## src/rtl/pipe_pkg.sv

```systemverilog
// Shared definitions for elastic pipeline stage boundaries.
// Holds the stage occupancy enum, default payload widths and the bit layout
// of the default EX->MEM payload (control bits and data-field offsets).
package pipe_pkg;

  // Encoding doubles as the occupancy count.
  typedef enum logic [1:0] {
    StEmpty = 2'd0,
    StOne   = 2'd1,
    StFull  = 2'd2
  } pipe_state_e;

  localparam int unsigned CtrlWDefault = 6;
  localparam int unsigned DataWDefault = 133;

  // Control bit positions: {ALUequal, MemWrite, MemRead, MemtoReg[1:0], RegWrite}
  localparam int unsigned CTRL_ALUEQ      = 5;
  localparam int unsigned CTRL_MEMWR      = 4;
  localparam int unsigned CTRL_MEMRD      = 3;
  localparam int unsigned CTRL_MEM2REG_HI = 2;
  localparam int unsigned CTRL_MEM2REG_LO = 1;
  localparam int unsigned CTRL_REGWR      = 0;

  // Data field LSB offsets: {ALUout, memwritedata, PCplus4, PC, regwriteaddr}
  localparam int unsigned DATA_REGWRADDR_OFS = 0;
  localparam int unsigned DATA_REGWRADDR_W   = 5;
  localparam int unsigned DATA_PC_OFS        = 5;
  localparam int unsigned DATA_PCPLUS4_OFS   = 37;
  localparam int unsigned DATA_MEMWRDATA_OFS = 69;
  localparam int unsigned DATA_ALUOUT_OFS    = 101;
  localparam int unsigned DATA_WORD_W        = 32;

endpackage

```

## src/rtl/pipe_entry_reg.sv

```systemverilog
// Single {ctrl, data} payload register used as one slot of a pipeline stage.
// Ports:
//   clk, reset      - clock, synchronous active-low reset (clears ctrl and data)
//   load            - capture ctrlIn/dataIn (takes priority over clrCtrl)
//   clrCtrl         - clear the ctrl field only; data is left untouched
//   ctrlIn, dataIn  - payload to load
//   ctrlOut, dataOut- registered payload
module pipe_entry_reg
  import pipe_pkg::*;
#(
  parameter int unsigned CTRL_W = CtrlWDefault,
  parameter int unsigned DATA_W = DataWDefault
) (
  input  logic              clk,
  input  logic              reset,
  input  logic              load,
  input  logic              clrCtrl,
  input  logic [CTRL_W-1:0] ctrlIn,
  input  logic [DATA_W-1:0] dataIn,
  output logic [CTRL_W-1:0] ctrlOut,
  output logic [DATA_W-1:0] dataOut
);

  logic [CTRL_W-1:0] ctrlQ;
  logic [DATA_W-1:0] dataQ;

  always_ff @(posedge clk) begin
    if (!reset) begin
      ctrlQ <= '0;
      dataQ <= '0;
    end else if (load) begin
      ctrlQ <= ctrlIn;
      dataQ <= dataIn;
    end else if (clrCtrl) begin
      ctrlQ <= '0;
    end
  end

  assign ctrlOut = ctrlQ;
  assign dataOut = dataQ;

endmodule

```

## src/rtl/pipe_stage_skid.sv

```systemverilog
// Elastic pipeline-stage register with valid/ready handshake, 2-entry skid
// buffer and flush. Ctrl bits are cleared whenever a slot is vacated and are
// gated to zero on bubbles; data bits are never modified or cleared in transit.
// Ports:
//   clk, reset                      - clock, synchronous active-low reset
//   flush                           - squash held entries and this cycle's arrival
//   in_valid/in_ready/in_ctrl/in_data    - upstream handshake and payload
//   out_valid/out_ready/out_ctrl/out_data - downstream handshake and head payload
//   occupancy                       - entries held (0..2)
module pipe_stage_skid
  import pipe_pkg::*;
#(
  parameter int unsigned CTRL_W = CtrlWDefault,
  parameter int unsigned DATA_W = DataWDefault
) (
  input  logic              clk,
  input  logic              reset,
  input  logic              flush,
  input  logic              in_valid,
  output logic              in_ready,
  input  logic [CTRL_W-1:0] in_ctrl,
  input  logic [DATA_W-1:0] in_data,
  output logic              out_valid,
  input  logic              out_ready,
  output logic [CTRL_W-1:0] out_ctrl,
  output logic [DATA_W-1:0] out_data,
  output logic [1:0]        occupancy
);

  pipe_state_e stateQ, stateD;

  logic              accept, pop;
  logic              mainLoad, mainFromSkid, mainClr;
  logic              skidLoad, skidClr;
  logic [CTRL_W-1:0] mainCtrlIn, mainCtrl, skidCtrl;
  logic [DATA_W-1:0] mainDataIn, mainData, skidData;

  // in_ready comes from registered state only, so out_ready never reaches it.
  assign in_ready  = (stateQ != StFull) && reset;
  assign out_valid = (stateQ != StEmpty);
  assign accept    = in_valid && in_ready;
  assign pop       = out_valid && out_ready;

  always_ff @(posedge clk) begin
    if (!reset) begin
      stateQ <= StEmpty;
    end else begin
      stateQ <= stateD;
    end
  end

  always_comb begin
    stateD       = stateQ;
    mainLoad     = 1'b0;
    mainFromSkid = 1'b0;
    mainClr      = 1'b0;
    skidLoad     = 1'b0;
    skidClr      = 1'b0;
    if (flush) begin
      // Arrival is dropped (no load) but upstream still sees its handshake.
      stateD  = StEmpty;
      mainClr = 1'b1;
      skidClr = 1'b1;
    end else begin
      unique case (stateQ)
        StEmpty: begin
          if (accept) begin
            stateD   = StOne;
            mainLoad = 1'b1;
          end
        end
        StOne: begin
          if (accept && pop) begin
            mainLoad = 1'b1;
          end else if (accept) begin
            stateD   = StFull;
            skidLoad = 1'b1;
          end else if (pop) begin
            stateD  = StEmpty;
            mainClr = 1'b1;
          end
        end
        StFull: begin
          // No accept possible here: in_ready is low while full.
          if (pop) begin
            stateD       = StOne;
            mainLoad     = 1'b1;
            mainFromSkid = 1'b1;
            skidClr      = 1'b1;
          end
        end
        default: begin
          stateD  = StEmpty;
          mainClr = 1'b1;
          skidClr = 1'b1;
        end
      endcase
    end
  end

  assign mainCtrlIn = mainFromSkid ? skidCtrl : in_ctrl;
  assign mainDataIn = mainFromSkid ? skidData : in_data;

  pipe_entry_reg #(
    .CTRL_W (CTRL_W),
    .DATA_W (DATA_W)
  ) u_main (
    .clk     (clk),
    .reset   (reset),
    .load    (mainLoad),
    .clrCtrl (mainClr),
    .ctrlIn  (mainCtrlIn),
    .dataIn  (mainDataIn),
    .ctrlOut (mainCtrl),
    .dataOut (mainData)
  );

  pipe_entry_reg #(
    .CTRL_W (CTRL_W),
    .DATA_W (DATA_W)
  ) u_skid (
    .clk     (clk),
    .reset   (reset),
    .load    (skidLoad),
    .clrCtrl (skidClr),
    .ctrlIn  (in_ctrl),
    .dataIn  (in_data),
    .ctrlOut (skidCtrl),
    .dataOut (skidData)
  );

  assign out_ctrl  = out_valid ? mainCtrl : '0;
  assign out_data  = mainData;
  assign occupancy = stateQ;

endmodule

```

## config.mk

```make
export PLATFORM = ihp-sg13g2
export DESIGN_NAME = pipe_stage_skid
export DESIGN_NICKNAME = d
export VERILOG_FILES = /design/src/rtl/pipe_pkg.sv /design/src/rtl/pipe_entry_reg.sv /design/src/rtl/pipe_stage_skid.sv
export SDC_FILE = /design/constraint.sdc
export NUM_CORES = 1
export LEC_CHECK = 0
export BUFFER_PORTS_ARGS = -buffer_cell sg13g2_buf_2
export CORE_ASPECT_RATIO = 2
export CORE_MARGIN = 22
export CORE_UTILIZATION = 56
export DETAILED_ROUTE_END_ITERATION = 12
export PLACE_DENSITY = 0.86
export SYNTH_ARGS = -nofsm -noshare
export SYNTH_HDL_FRONTEND = slang
export SYNTH_HIERARCHICAL = 1
export SYNTH_SLANG_ARGS = --single-unit
```

## constraint.sdc

```tcl
create_clock -name clk -period 1.46 [get_ports clk]
set_input_delay 0.073 -clock clk [delete_from_list [all_inputs] [get_ports clk]]
set_output_delay 0.073 -clock clk [all_outputs]
set_load 0.01 [all_outputs]
```

# Word-level counts from Yosys, hierarchy flattened
# Index checks and enable logic that the tools add are counted.
[word_totals] register_bits=280 input_bits=144 out_inout_bits=143 wordCells=54
[classes] n_eq_ne=7 n_mux=29 n_bitwise=1 n_reduce_logical=12
[op_table] cell="$mux W133" count=1
[op_table] cell="$mux W6" count=6
[op_table] cell="$mux W1" count=13
[op_table] cell="$mux W2" count=5
[op_table] cell="$ne A2 B2 Y1 const B" count=4
[op_table] cell="$pmux W2 S3" count=1
[op_table] cell="$reduce_bool A2 Y1" count=3
[op_table] cell="$reduce_or A2 Y1" count=3
[op_table] cell="$logic_and A1 B1 Y1" count=4
[op_table] cell="$pmux W1 S2" count=2
[op_table] cell="$reduce_and A4 Y1" count=1
[op_table] cell="$ne A3 B3 Y1 const B" count=1
[op_table] cell="$pmux W1 S3" count=1
[op_table] cell="$eq A2 B1 Y1 const B" count=1
[op_table] cell="$eq A2 B2 Y1 const B" count=1
[op_table] cell="$logic_not A2 Y1" count=1
[op_table] cell="$not A1 Y1" count=1

# Depth between registers and ports, before layout
# Gate-level depths: netlist of the first run.
[depth] ltp_word=9 depth_mapped=9 ltp_nobuf=5

# Modules after synthesis
# Netlist of the first run, hierarchy kept.
[modules_own_cells] mod="pipe_entry_reg" instances=2 cells_each=457 area_per_inst_um2=11292.8
[modules_own_cells] mod="pipe_stage_skid" instances=1 cells_each=190 area_per_inst_um2=3282.2

# Worst setup path before layout of the first run
# OpenSTA, ideal clock, no wires.
[synth_path] kind="flip-flop to flip-flop" startpoint="reg stateQ[0] (netlist: occupancy[0])" endpoint="reg u_skid.dataQ[102] (netlist: u_skid/dataOut[102])" setup_time_ns=0.117 arrival_time_ns=1.190 t_required_ns=1.343 setup_slack_ns=0.153 stages_incl_launch_ff=8 n_path_buf=3 period_less_slack_ns=1.307 path_cell_list="dfrbpq_1 > nand2b_1 > nor4_1 > buf_16 > buf_16 > buf_16 > mux2_1 > and2_1"
[synth_via] elab_chain_len=7 word_cells_on_any_way=11 cone_classes="2 x eq/ne; 4 x mux; 5 x reduce/logical"
[synth_rtl] item="from (decl)" line="pipe_stage_skid.sv:30" text="pipe_state_e stateQ, stateD;"
[synth_rtl] item="from (signal assigned)" line="pipe_stage_skid.sv:46" text="stateQ <= StEmpty;"
[synth_rtl] item="from (signal assigned)" line="pipe_stage_skid.sv:48" text="stateQ <= stateD;"
[synth_rtl] item="$ne A2 B2 Y1" line="pipe_stage_skid.sv:39" text="assign in_ready = (stateQ != StFull) && reset;"
[synth_rtl] item="$logic_and A1 B1 Y1" line="pipe_stage_skid.sv:39"
[synth_rtl] item="$logic_and A1 B1 Y1" line="pipe_stage_skid.sv:41" text="assign accept = in_valid && in_ready;"
[synth_rtl] item="$mux W1 or $logic_and A1 B1 Y1 (tied branches)" line="pipe_stage_skid.sv:75, pipe_stage_skid.sv:73"
[synth_rtl] item="$mux W1" line="pipe_stage_skid.sv:73" text="if (accept && pop) begin"
[synth_rtl] item="$mux W1 (*)" line="pipe_stage_skid.sv:65" text="unique case (stateQ)"
[synth_rtl] item="$mux W1 (*)" line="pipe_stage_skid.sv:59" text="if (flush) begin"
[synth_rtl] item="named net skidLoad" line="pipe_stage_skid.sv:34" text="logic skidLoad, skidClr;"
[synth_rtl] item="to (signal assigned)" line="pipe_entry_reg.sv:33" text="dataQ <= dataIn;"
[synth_rtl] item="to (decl)" line="pipe_entry_reg.sv:25" text="logic [DATA_W-1:0] dataQ;"
# Mark *: on every way through the listed nets, which the timed path passes. The rest lies on a longest branch.
# A chain may end at the register's enable or synchronous reset.

# Worst setup path in the final report of the first run
[layout_path] startpoint="reg stateQ[0] (netlist: occupancy[0])" endpoint="reg u_skid.dataQ[101] (netlist: u_skid/dataOut[101])"
# Same word-level chain as after synthesis.

==> results of run 1 <==
## placed cells by master, fill, tap and decap left out, drive strengths merged
cell,instances
buf,473
mux2,407
tiehi,280
dfrbpq,280
and2,267
nand2b,17
o21ai,15
nand3,12
nor2b,7
dlygate4sd3,6
inv,3
nand2,3
a21o,2
nand3b,2
nor2,1
nor3,1
nor4,1
nand4,1
a21oi,1
and3,1
## metal layers
metal / wire length (µm) / vias to the layer above / GRT usage
Metal3: 21000 / 138 / 0.143
Metal1: - / 5070 / -
Metal2: 27400 / 4176 / 0.256
Metal5: 0 / - / 0
Metal4: 1340 / 0 / 0.00162
## area by class of cell
cell class / instances / area, µm²
Clock buffer: 49 / 2220
Fill cell: 1876 / 13400
Inverter: 3 / 16.3
Multi-Input combinational cell: 738 / 10400
Sequential cell: 280 / 13700
Tie cell: 280 / 2030
Timing Repair Buffer: 430 / 4080
## metrics by stage
| stage | TNS [ps] | utilization | setup slack (ps) | hold slack (ps) | cells |
|---|---|---|---|---|---|
| detailed placement | 0 | 0.657 | 49.8 | 257 | 1724 |
| finish | 0 | 0.709 | 104 | 76.5 | 1780 |
| global placement | 0 | 0.657 | 117 | 252 | 1724 |
| CTS | 0 | 0.707 | 22.3 | 27.7 | 1779 |
| global route | -150 | 0.709 | -26.4 | 8.70 | 1780 |
| floorplan | 0 | - | 153 | 176 | 1381 |
## Yosys cell counts
| cell type | count |
|---|---|
| nor2b_1 | 7 |
| nor2_1 | 1 |
| nand3_1 | 12 |
| inv_1 | 3 |
| buf_8 | 36 |
| nor3_2 | 1 |
| nand2b_2 | 1 |
| tiehi | 3 |
| and3_1 | 1 |
| buf_4 | 2 |
| mux2_2 | 10 |
| nand3b_1 | 2 |
| nor4_1 | 1 |
| buf_16 | 12 |
| nand4_1 | 1 |
| o21ai_1 | 15 |
| nand2b_1 | 16 |
| nand2_1 | 3 |
| dfrbpq_1 | 280 |
| mux2_1 | 397 |
| buf_1 | 8 |
| a21oi_1 | 1 |
| a21o_1 | 2 |
| buf_2 | 22 |
| and2_1 | 267 |
## flip-flops by register name, indices dropped and copies added, names as in the netlist
signal,flops
u_main/ctrlOut,6
occupancy,2
u_skid/dataOut,133
u_main/dataOut,133
u_skid/ctrlOut,6
## where the power goes
part	internal [W]	total [W]	switching [W]
clock network	0.00488	0.00717	0.00229
registers	0.0106	0.0106	0.0000547
logic	0.000532	0.00100	0.000473
total	0.0160	0.0188	0.00282
## worst max-delay path: stages (launching register included)
cell,delay [ps]
dfrbpq_1,190
nand2b_1,120
nor4_2,120
buf_2,170
buf_8,110
buf_1,110
buf_2,150
mux2_1,180
and2_1,80
## final timing paths
kind | startpoint | to | slack (ps) | cells after the start
worst max-delay path | occupancy[0]$_SDFFE_PP0P_ | u_skid/dataOut[101]$_SDFFE_PN0P_ | 100 | 8
worst min-delay path | in_data[124] | u_skid/dataOut[124]$_SDFFE_PN0P_ | 80 | 3
worst max register to register | occupancy[0]$_SDFFE_PP0P_ | u_skid/dataOut[101]$_SDFFE_PN0P_ | 100 | 8
worst min register to register | u_main/ctrlOut[5]$_SDFFE_PN0P_ | u_main/ctrlOut[5]$_SDFFE_PN0P_ | 300 | 2
## logic make-up after synthesis
group                  Yosys count  synth area share
AOI/OAI and AO/OA               18           0.00659
buffers and inverters           83            0.0656
DFF                            280             0.530
muxes                          407             0.286
other                            3          0.000842
and+or+nand+nor                313             0.111
## what timing repair did
item,in CTS,in global routing
setup buffers,0,1
hold endpoints to repair,6,0
gates resized for setup,0,12
endpoints found under the setup margin,0,153
hold buffers,6,0
==> metrics.md, run 1 <==
| Metric | Value |
|---|---|
| H-tree levels | 3 |
| Chip width | approximately 200 µm |
| Clock latency on the worst-skew pair | 270 ps |
| Total power | 0.0188 W |
| Post-route ant nets | 0 |
| Synth Area per Inst | 23.4 µm² |
| Max-Cap Viols | 0 |
| Post-DP HPWL | 38600 µm |
| Initial antenna violation count | 0 |
| Post-route design area | approximately 33000 µm² |
| Sequential element share of the synthesized area | 0.530 |
| Highest clock rate | around 0.74 GHz |
| Hold/Removal Path Class | in -> reg |
| Max-fanout violation count | 0 |
| All-Layer GR Usage | 0.0969 |
| Syn. warnings | 5 |
| Syn-to-layout area delta | 25.7% |
| Well tap count | 0 |
| CTS max path bufs | 3 |
| Pre-antenna DRT Iters | 4 |
| Cell Area, Placed | 30100 µm² |
| Element type at the critical path end | flip-flop |
| Pwr per Cell Area | between 500 and 600 nW/µm² |
| Share of layout cells above drive strength 1 | 0.224 |
| Sink Count | 280 |
| Post-DR vias/cell | roughly 5.3 |
| Die Span Y | 348 µm |
| First-pass GRT wire length | 75100 µm |
| Iter 0 DRT Violations | 401 |
| DR WL/cell | around 28 µm |
| IO Count | about 290 |
| Synth top area share | 0.530 |
| Core area | about 46000 µm² |
| Required time of the critical path | 1610 ps |
| Worst-margin pin slew | 296 ps |
| Crit Path Category | reg -> reg |
| Status | completed |
| Via count | 9384 |
| Pins Over Slew Limit | 0 |
| Critical path arrival | 1510 ps |
| CTS Root Cell | buf_16 |
| Initial Utilization | 0.564 |
| Num CTS Buffers | 44 |
| Clock skew | 7.53 ps |
| PortBufs | 286 |
| Final setup fails | 0 |
| Min Tclk post-route | about 1400 ps |
| Nets | 1921 |
| Max Fanout on Critical Path | 7 |
| Grt total ovfl | 0 |
| CP Launch Type | flip-flop |
| Maximum VDD drop | approximately 8.4 mV |
| Routed WL | 49800 µm |
| Synth area leader | dfrbpq_1 |
| DRC | 0 |
| N_diodes | 0 |
| Largest net degree at the start of global routing | 9 |
| Row count | 80 |
| Lkg Pwr | 1100 nW |
| Global placement routability congestion | 0.569 |
| Cell area after synthesis | roughly 26000 µm² |
| Cells after Synth | between 1k and 1.5k |
| Tcrit/Tclk final | 0.929 |
| Flops & latches, synth | 280 |
| Vias in the first global route | approximately 10k |
| Yosys cell types | 25 |
| Top cells by area in the synthesized netlist | dfrbpq_1 53%, mux2_1 28%, and2_1 9.4% |
| Slew Limit Headroom | 0.882 |
| Final hold violation count | 0 |
| Full die area | 68200 µm² |
| Clock Pin Slew Worst Setup and Hold Paths | 20 ps |
| TritonCTS clock tree | done |
Power figures use the tool's default switching activity.
==> run 2, diff against run 1 <==
PLACE_DENSITY = 0.79   (was 0.86)
==> run 2 against run 1 <==
Compared with the run above: die area is the same; setup slack worse by 23 ps; hold slack hardly changed; non-clock buffer count grew 2; critical path depth rose by 1; critical path type unchanged.
==> metrics.md, run 2 (synthesis gave the netlist of run 1 again) <==
| Metric | Value |
|---|---|
| Pre-antenna DRT Iters | 4 |
| Initial antenna violation count | 0 |
| Pre-CTS setup slack | -73.5 ps |
| CTS max path bufs | 3 |
| Largest net degree at the start of global routing | 9 |
| Initial Utilization | 0.564 |
| Metal2 WL | 27100 µm |
| Lkg Pwr | 1080 nW |
| Status | completed |
| First-pass GRT wire length | 74300 µm |
| Cell Area, Placed | 30200 µm² |
| Reg area | 13700 µm² |
| Global placement routability congestion | 0.573 |
| Core Util, Final | 0.711 |
| Clock Pin Slew Worst Setup and Hold Paths | 20 ps |
| Total power | 0.0188 W |
| Min Tclk post-route | 1380 ps |
| Share of layout cells above drive strength 1 | 0.226 |
| Commonest cells after routing, fill and taps aside | 397 x mux2_1, 310 x buf_2, 280 x tiehi |
| Full die area | 68200 µm² |
| Element type at the critical path end | flip-flop |
| Num CTS Buffers | 44 |
| DRC | 0 |
| Sink Count | 280 |
| Via count | 9322 |
| Max Fanout on Critical Path | 8 |
| Chip width | just under 200 µm |
| Required time of the critical path | approximately 1600 ps |
| TritonCTS clock tree | done |
| Hold/Removal Path Class | in -> reg |
| # fillers | 2000 |
| Routed WL | about 49000 µm |
| Clock skew | 4.61 ps |
| Metal4 WL | 615 µm |
| Slew Limit Headroom | 0.879 |
| Highest clock rate | 0.725 GHz |
| Critical path arrival | 1530 ps |
| Grt total ovfl | 0 |
| Max-fanout violation count | 0 |
| Final setup margin | 80.7 ps |
| Metal3 wire length | 21500 µm |
| DR WL/cell | between 20 and 30 µm |
| Final hold violation count | 0 |
| Post-route design area | ~33000 µm² |
| Area of the multi-input gates | 10400 µm² |
| Top layer in use | Metal4 |
| Pwr per Cell Area | about 580 nW/µm² |
| Syn-to-layout area delta | 26.0% |
| CTS Root Cell | buf_16 |
| Tcrit/Tclk final | 0.945 |
| Post-DP HPWL | 39000 µm |
| Pins Over Slew Limit | 0 |
| Clock latency on the worst-skew pair | about 270 ps |
| Well tap count | 0 |
| H-tree levels | 3 |
| Die Span Y | 348 µm |
| PortBufs | around 290 |
| CP Launch Type | flip-flop |
| All-Layer GR Usage | 0.0959 |
| Post-DR vias/cell | around 5.2 |
| Vias in the first global route | just over 10k |
| Max-Cap Viols | 0 |
| Core area | 45900 µm² |
| Nets | ~1.9k |
| Worst-margin pin slew | 303 ps |
| Crit Path Category | reg -> reg |
| Iter 0 DRT Violations | 367 |
| Maximum VDD drop | 7.68 mV |
| Post-route ant nets | 0 |
| Row count | 80 |
| Commonest non-fill, non-tap cell in the layout | mux2_1 |
| IO Count | between 200 and 300 |
| N_diodes | 0 |
| Final setup fails | 0 |
## run 2: cell count changes in the layout (fill, tap and decap cells not counted)
cell and change:
a21oi_1 -1, a21oi_2 +1, buf_1 -1, buf_2 +2, buf_4 -4, buf_8 +5
## run 2: report_power, final
group / total, W / switching, W / internal (W)
Clock: 0.00719 / 0.00231 / 0.00488
Sequential: 0.0106 / 0.0000550 / 0.0106
Combinational: 0.00101 / 0.000469 / 0.000537
## run 2: path summary, 6_finish.rpt
kind	to	cells past startpoint	slack, ps	from
hold / removal	u_skid/dataOut[36]$_SDFFE_PN0P_	3	80	in_data[36]
setup / recovery	u_main/dataOut[47]$_SDFFE_PN0P_	9	80	occupancy[0]$_SDFFE_PP0P_
setup reg to reg	u_main/dataOut[47]$_SDFFE_PN0P_	9	80	occupancy[0]$_SDFFE_PP0P_
hold reg to reg	u_main/ctrlOut[3]$_SDFFE_PN0P_	2	300	u_main/ctrlOut[3]$_SDFFE_PN0P_
## run 2: metal layers
layer	vias up	track usage
Metal1	5082	-
Metal2	4155	0.248
Metal3	85	0.147
Metal4	0	0.000389
Metal5	-	0
## run 2: worst max-delay path, cell delays in order, from the launching register on
cell and delay (ps):
dfrbpq_1 200, nand2b_2 120, nor3_2 160, buf_8 130
buf_8 90, buf_8 70, buf_4 120, mux2_1 180
mux2_1 120, and2_1 70
## run 2: layout make-up
class	instances	area share
Timing Repair Buffer	432	0.127
Tie cell	280	0.0623
Sequential cell	280	0.421
Multi-Input combinational cell	738	0.321
Clock buffer	49	0.0682
Inverter	3	0.000501
## run 2: what timing repair did
action,in CTS,in global routing
resized for setup,1,6
hold buffers,6,0
endpoints found under the hold margin,6,0
pin swaps,0,2
endpoints found under the setup margin,8,122
setup buffers,0,2
## run 2: through the flow
stage / hold WS [ps] / std cells / setup TNS [ps]
after CTS: 35.4 / 1780 / 0
after global routing: 37.4 / 1782 / -18.6
after floorplan: 176 / 1381 / 0
after global placement: 261 / 1724 / 0
final: 76.5 / 1782 / 0
after detailed placement: 262 / 1725 / -488
==> run 3, diff against run 2 <==
PLACE_DENSITY = 0.92   (was 0.79)
==> run 3 against run 2 <==
Compared with the run above: sequential power hardly changed; die area stayed put; power is 0.20% higher; final cell count is 0.28% higher; first-iteration DRC count is 51% higher; maximum frequency is 1.1% lower; utilization is 0.21 points lower; cell area is 0.30% lower; sequential share of layout area is 0.13 points higher; clock-buffer cell count stayed put; flip-flop and latch count stayed put; setup slack worse by 15 ps; critical path type unchanged.
==> metrics.md, run 3 (synthesis gave the netlist of run 1 again) <==
| Metric | Value |
|---|---|
| Critical path arrival | 1540 ps |
| Max Fanout on Critical Path | 8 |
| Clock latency on the worst-skew pair | between 200 and 300 ps |
| Grt total ovfl | 0 |
| Clock Pin Slew Worst Setup and Hold Paths | about 20 ps |
| Sink Count | 280 |
| Highest clock rate | 0.717 GHz |
| Share of layout cells above drive strength 1 | 0.226 |
| Final Non-Filler Cells | ~1.8k |
| PortBufs | 286 |
| Final setup fails | 0 |
| Sw Ratio | 0.153 |
| Iter 0 DRT Violations | 553 |
| Cell Area, Placed | 30100 µm² |
| Largest net degree at the start of global routing | 9 |
| Max-Cap Viols | 0 |
| H-tree levels | 3 |
| Routed WL | 51300 µm |
| Tcrit/Tclk final | 0.955 |
| Well tap count | 0 |
| Seq pwr share | 0.564 |
| Post-CTS setup buffer count | 0 |
| Clock skew | 7.06 ps |
| P_sw | 0.00288 W |
| Status | completed |
| Full die area | 68200 µm² |
| Chip width | 196 µm |
| Global placement routability congestion | 0.573 |
| # fillers | 1792 |
| Clock Power Share | 0.382 |
| IO Count | 287 |
| Worst-margin pin slew | 355 ps |
| Dpl cells | between 1.5k and 2k |
| Slew Limit Headroom | 0.858 |
| Row count | 80 |
| Initial antenna violation count | 0 |
| Post-DR vias/cell | 5.40 |
| TritonCTS clock tree | done |
| CTS Root Cell | buf_16 |
| Min Tclk post-route | 1390 ps |
| Nets | about 1.9k |
| Required time of the critical path | 1610 ps |
| Post-route design area | around 32000 µm² |
| Commonest cells after routing, fill and taps aside | 397 x mux2_1, 319 x buf_2, 280 x tiehi |
| All-Layer GR Usage | 0.0998 |
| Int Power | 0.0160 W |
| RSZ-0062 raised after global routing | false |
| First-pass GRT wire length | 78200 µm |
| Maximum VDD drop | 13.5 mV |
| Hold WS | ~81 ps |
| Commonest non-fill, non-tap cell in the layout | mux2_1 |
| Pins Over Slew Limit | 0 |
| N_diodes | 0 |
| Crit Path Category | reg -> reg |
| Via count | 9647 |
| Pre-antenna DRT Iters | 4 |
| CP Launch Type | flip-flop |
| DRC | 0 |
| Element type at the critical path end | flip-flop |
| Comb pwr share | 0.054 |
| Num CTS Buffers | 44 |
| Die Span Y | 348 µm |
| Final hold violation count | 0 |
| Core area | 45900 µm² |
| Initial Utilization | 0.564 |
| Max-fanout violation count | 0 |
| DR WL/cell | around 29 µm |
| Post-route ant nets | 0 |
| Post-DP HPWL | 40000 µm |
| Pwr per Cell Area | 581 nW/µm² |
| Syn-to-layout area delta | 25.6% |
| Lkg Pwr | 1120 nW |
| Vias in the first global route | 10.4k |
| CTS max path bufs | 3 |
| Hold/Removal Path Class | in -> reg |
run 3: cell count changes in the layout (fill, tap and decap cells not counted):
| cell | previous run | this run |
|---|---|---|
| buf_8 | 22 | 11 |
| buf_4 | 6 | 10 |
| buf_2 | 310 | 319 |
| buf_1 | 88 | 91 |
run 3: path summary, 6_finish.rpt:
kind | start | to | slack, ps | cells after the start
hold reg to reg | u_main/ctrlOut[0]$_SDFFE_PN0P_ | u_main/ctrlOut[0]$_SDFFE_PN0P_ | 300 | 2
setup / recovery | occupancy[0]$_SDFFE_PP0P_ | u_main/dataOut[103]$_SDFFE_PN0P_ | 70 | 7
hold / removal | in_data[29] | u_skid/dataOut[29]$_SDFFE_PN0P_ | 80 | 3
setup reg to reg | occupancy[0]$_SDFFE_PP0P_ | u_main/dataOut[103]$_SDFFE_PN0P_ | 70 | 7
run 3: routing by layer:
layer / vias to the layer above / GRT usage / share of wire / routed length (µm)
Metal5: - / 0 / 0 / 0
Metal4: 0 / 0.00130 / 0.019 / 953
Metal3: 166 / 0.140 / 0.40 / 20600
Metal2: 4388 / 0.273 / 0.58 / 29700
Metal1: 5093 / - / - / -
run 3: power by group through the flow:
stage	clock network (W)	registers (W)	logic, W
final	0.00722	0.0106	0.00101
after global placement	0	0.0107	0.000940
after global routing	0.00752	0.0107	0.00110
after detailed placement	0	0.0107	0.000971
after CTS	0.00725	0.0106	0.000992
after floorplan	0	0.0107	0.000623
run 3: metrics by stage:
stage | setup slack, ps | power (W) | utilization | setup TNS, ps
after floorplan | 153 | 0.0114 | - | 0
after global placement | 71.3 | 0.0117 | 0.657 | 0
after detailed placement | -4.04 | 0.0117 | 0.657 | -5.43
after CTS | 14.7 | 0.0189 | 0.708 | 0
after global routing | 2.89 | 0.0193 | 0.708 | 0
final | 65.9 | 0.0189 | 0.708 | 0
run 3: area by class of cell:
| class | instances | area, µm² | share of cell area |
|---|---|---|---|
| Clock buffer | 49 | 2220 | 0.0684 |
| Inverter | 3 | 16.3 | 0.000503 |
| Multi-Input combinational cell | 738 | 10400 | 0.322 |
| Sequential cell | 280 | 13700 | 0.422 |
| Tie cell | 280 | 2030 | 0.0625 |
| Timing Repair Buffer | 437 | 4060 | 0.125 |
run 3: repair_timing:
item | CTS | global route
hold buffers | 6 | 0
hold endpoints to repair | 6 | 0
setup endpoints to repair | 7 | 53
pin swaps | 0 | 1
resized for setup | 1 | 9
run 3: worst max-delay path, stage by stage (launching register included):
cell      delay (ps)
dfrbpq_1         190
nand2b_2         130
nor3_2           170
buf_8            140
buf_1            220
mux2_1           210
mux2_1           130
and2_1            80
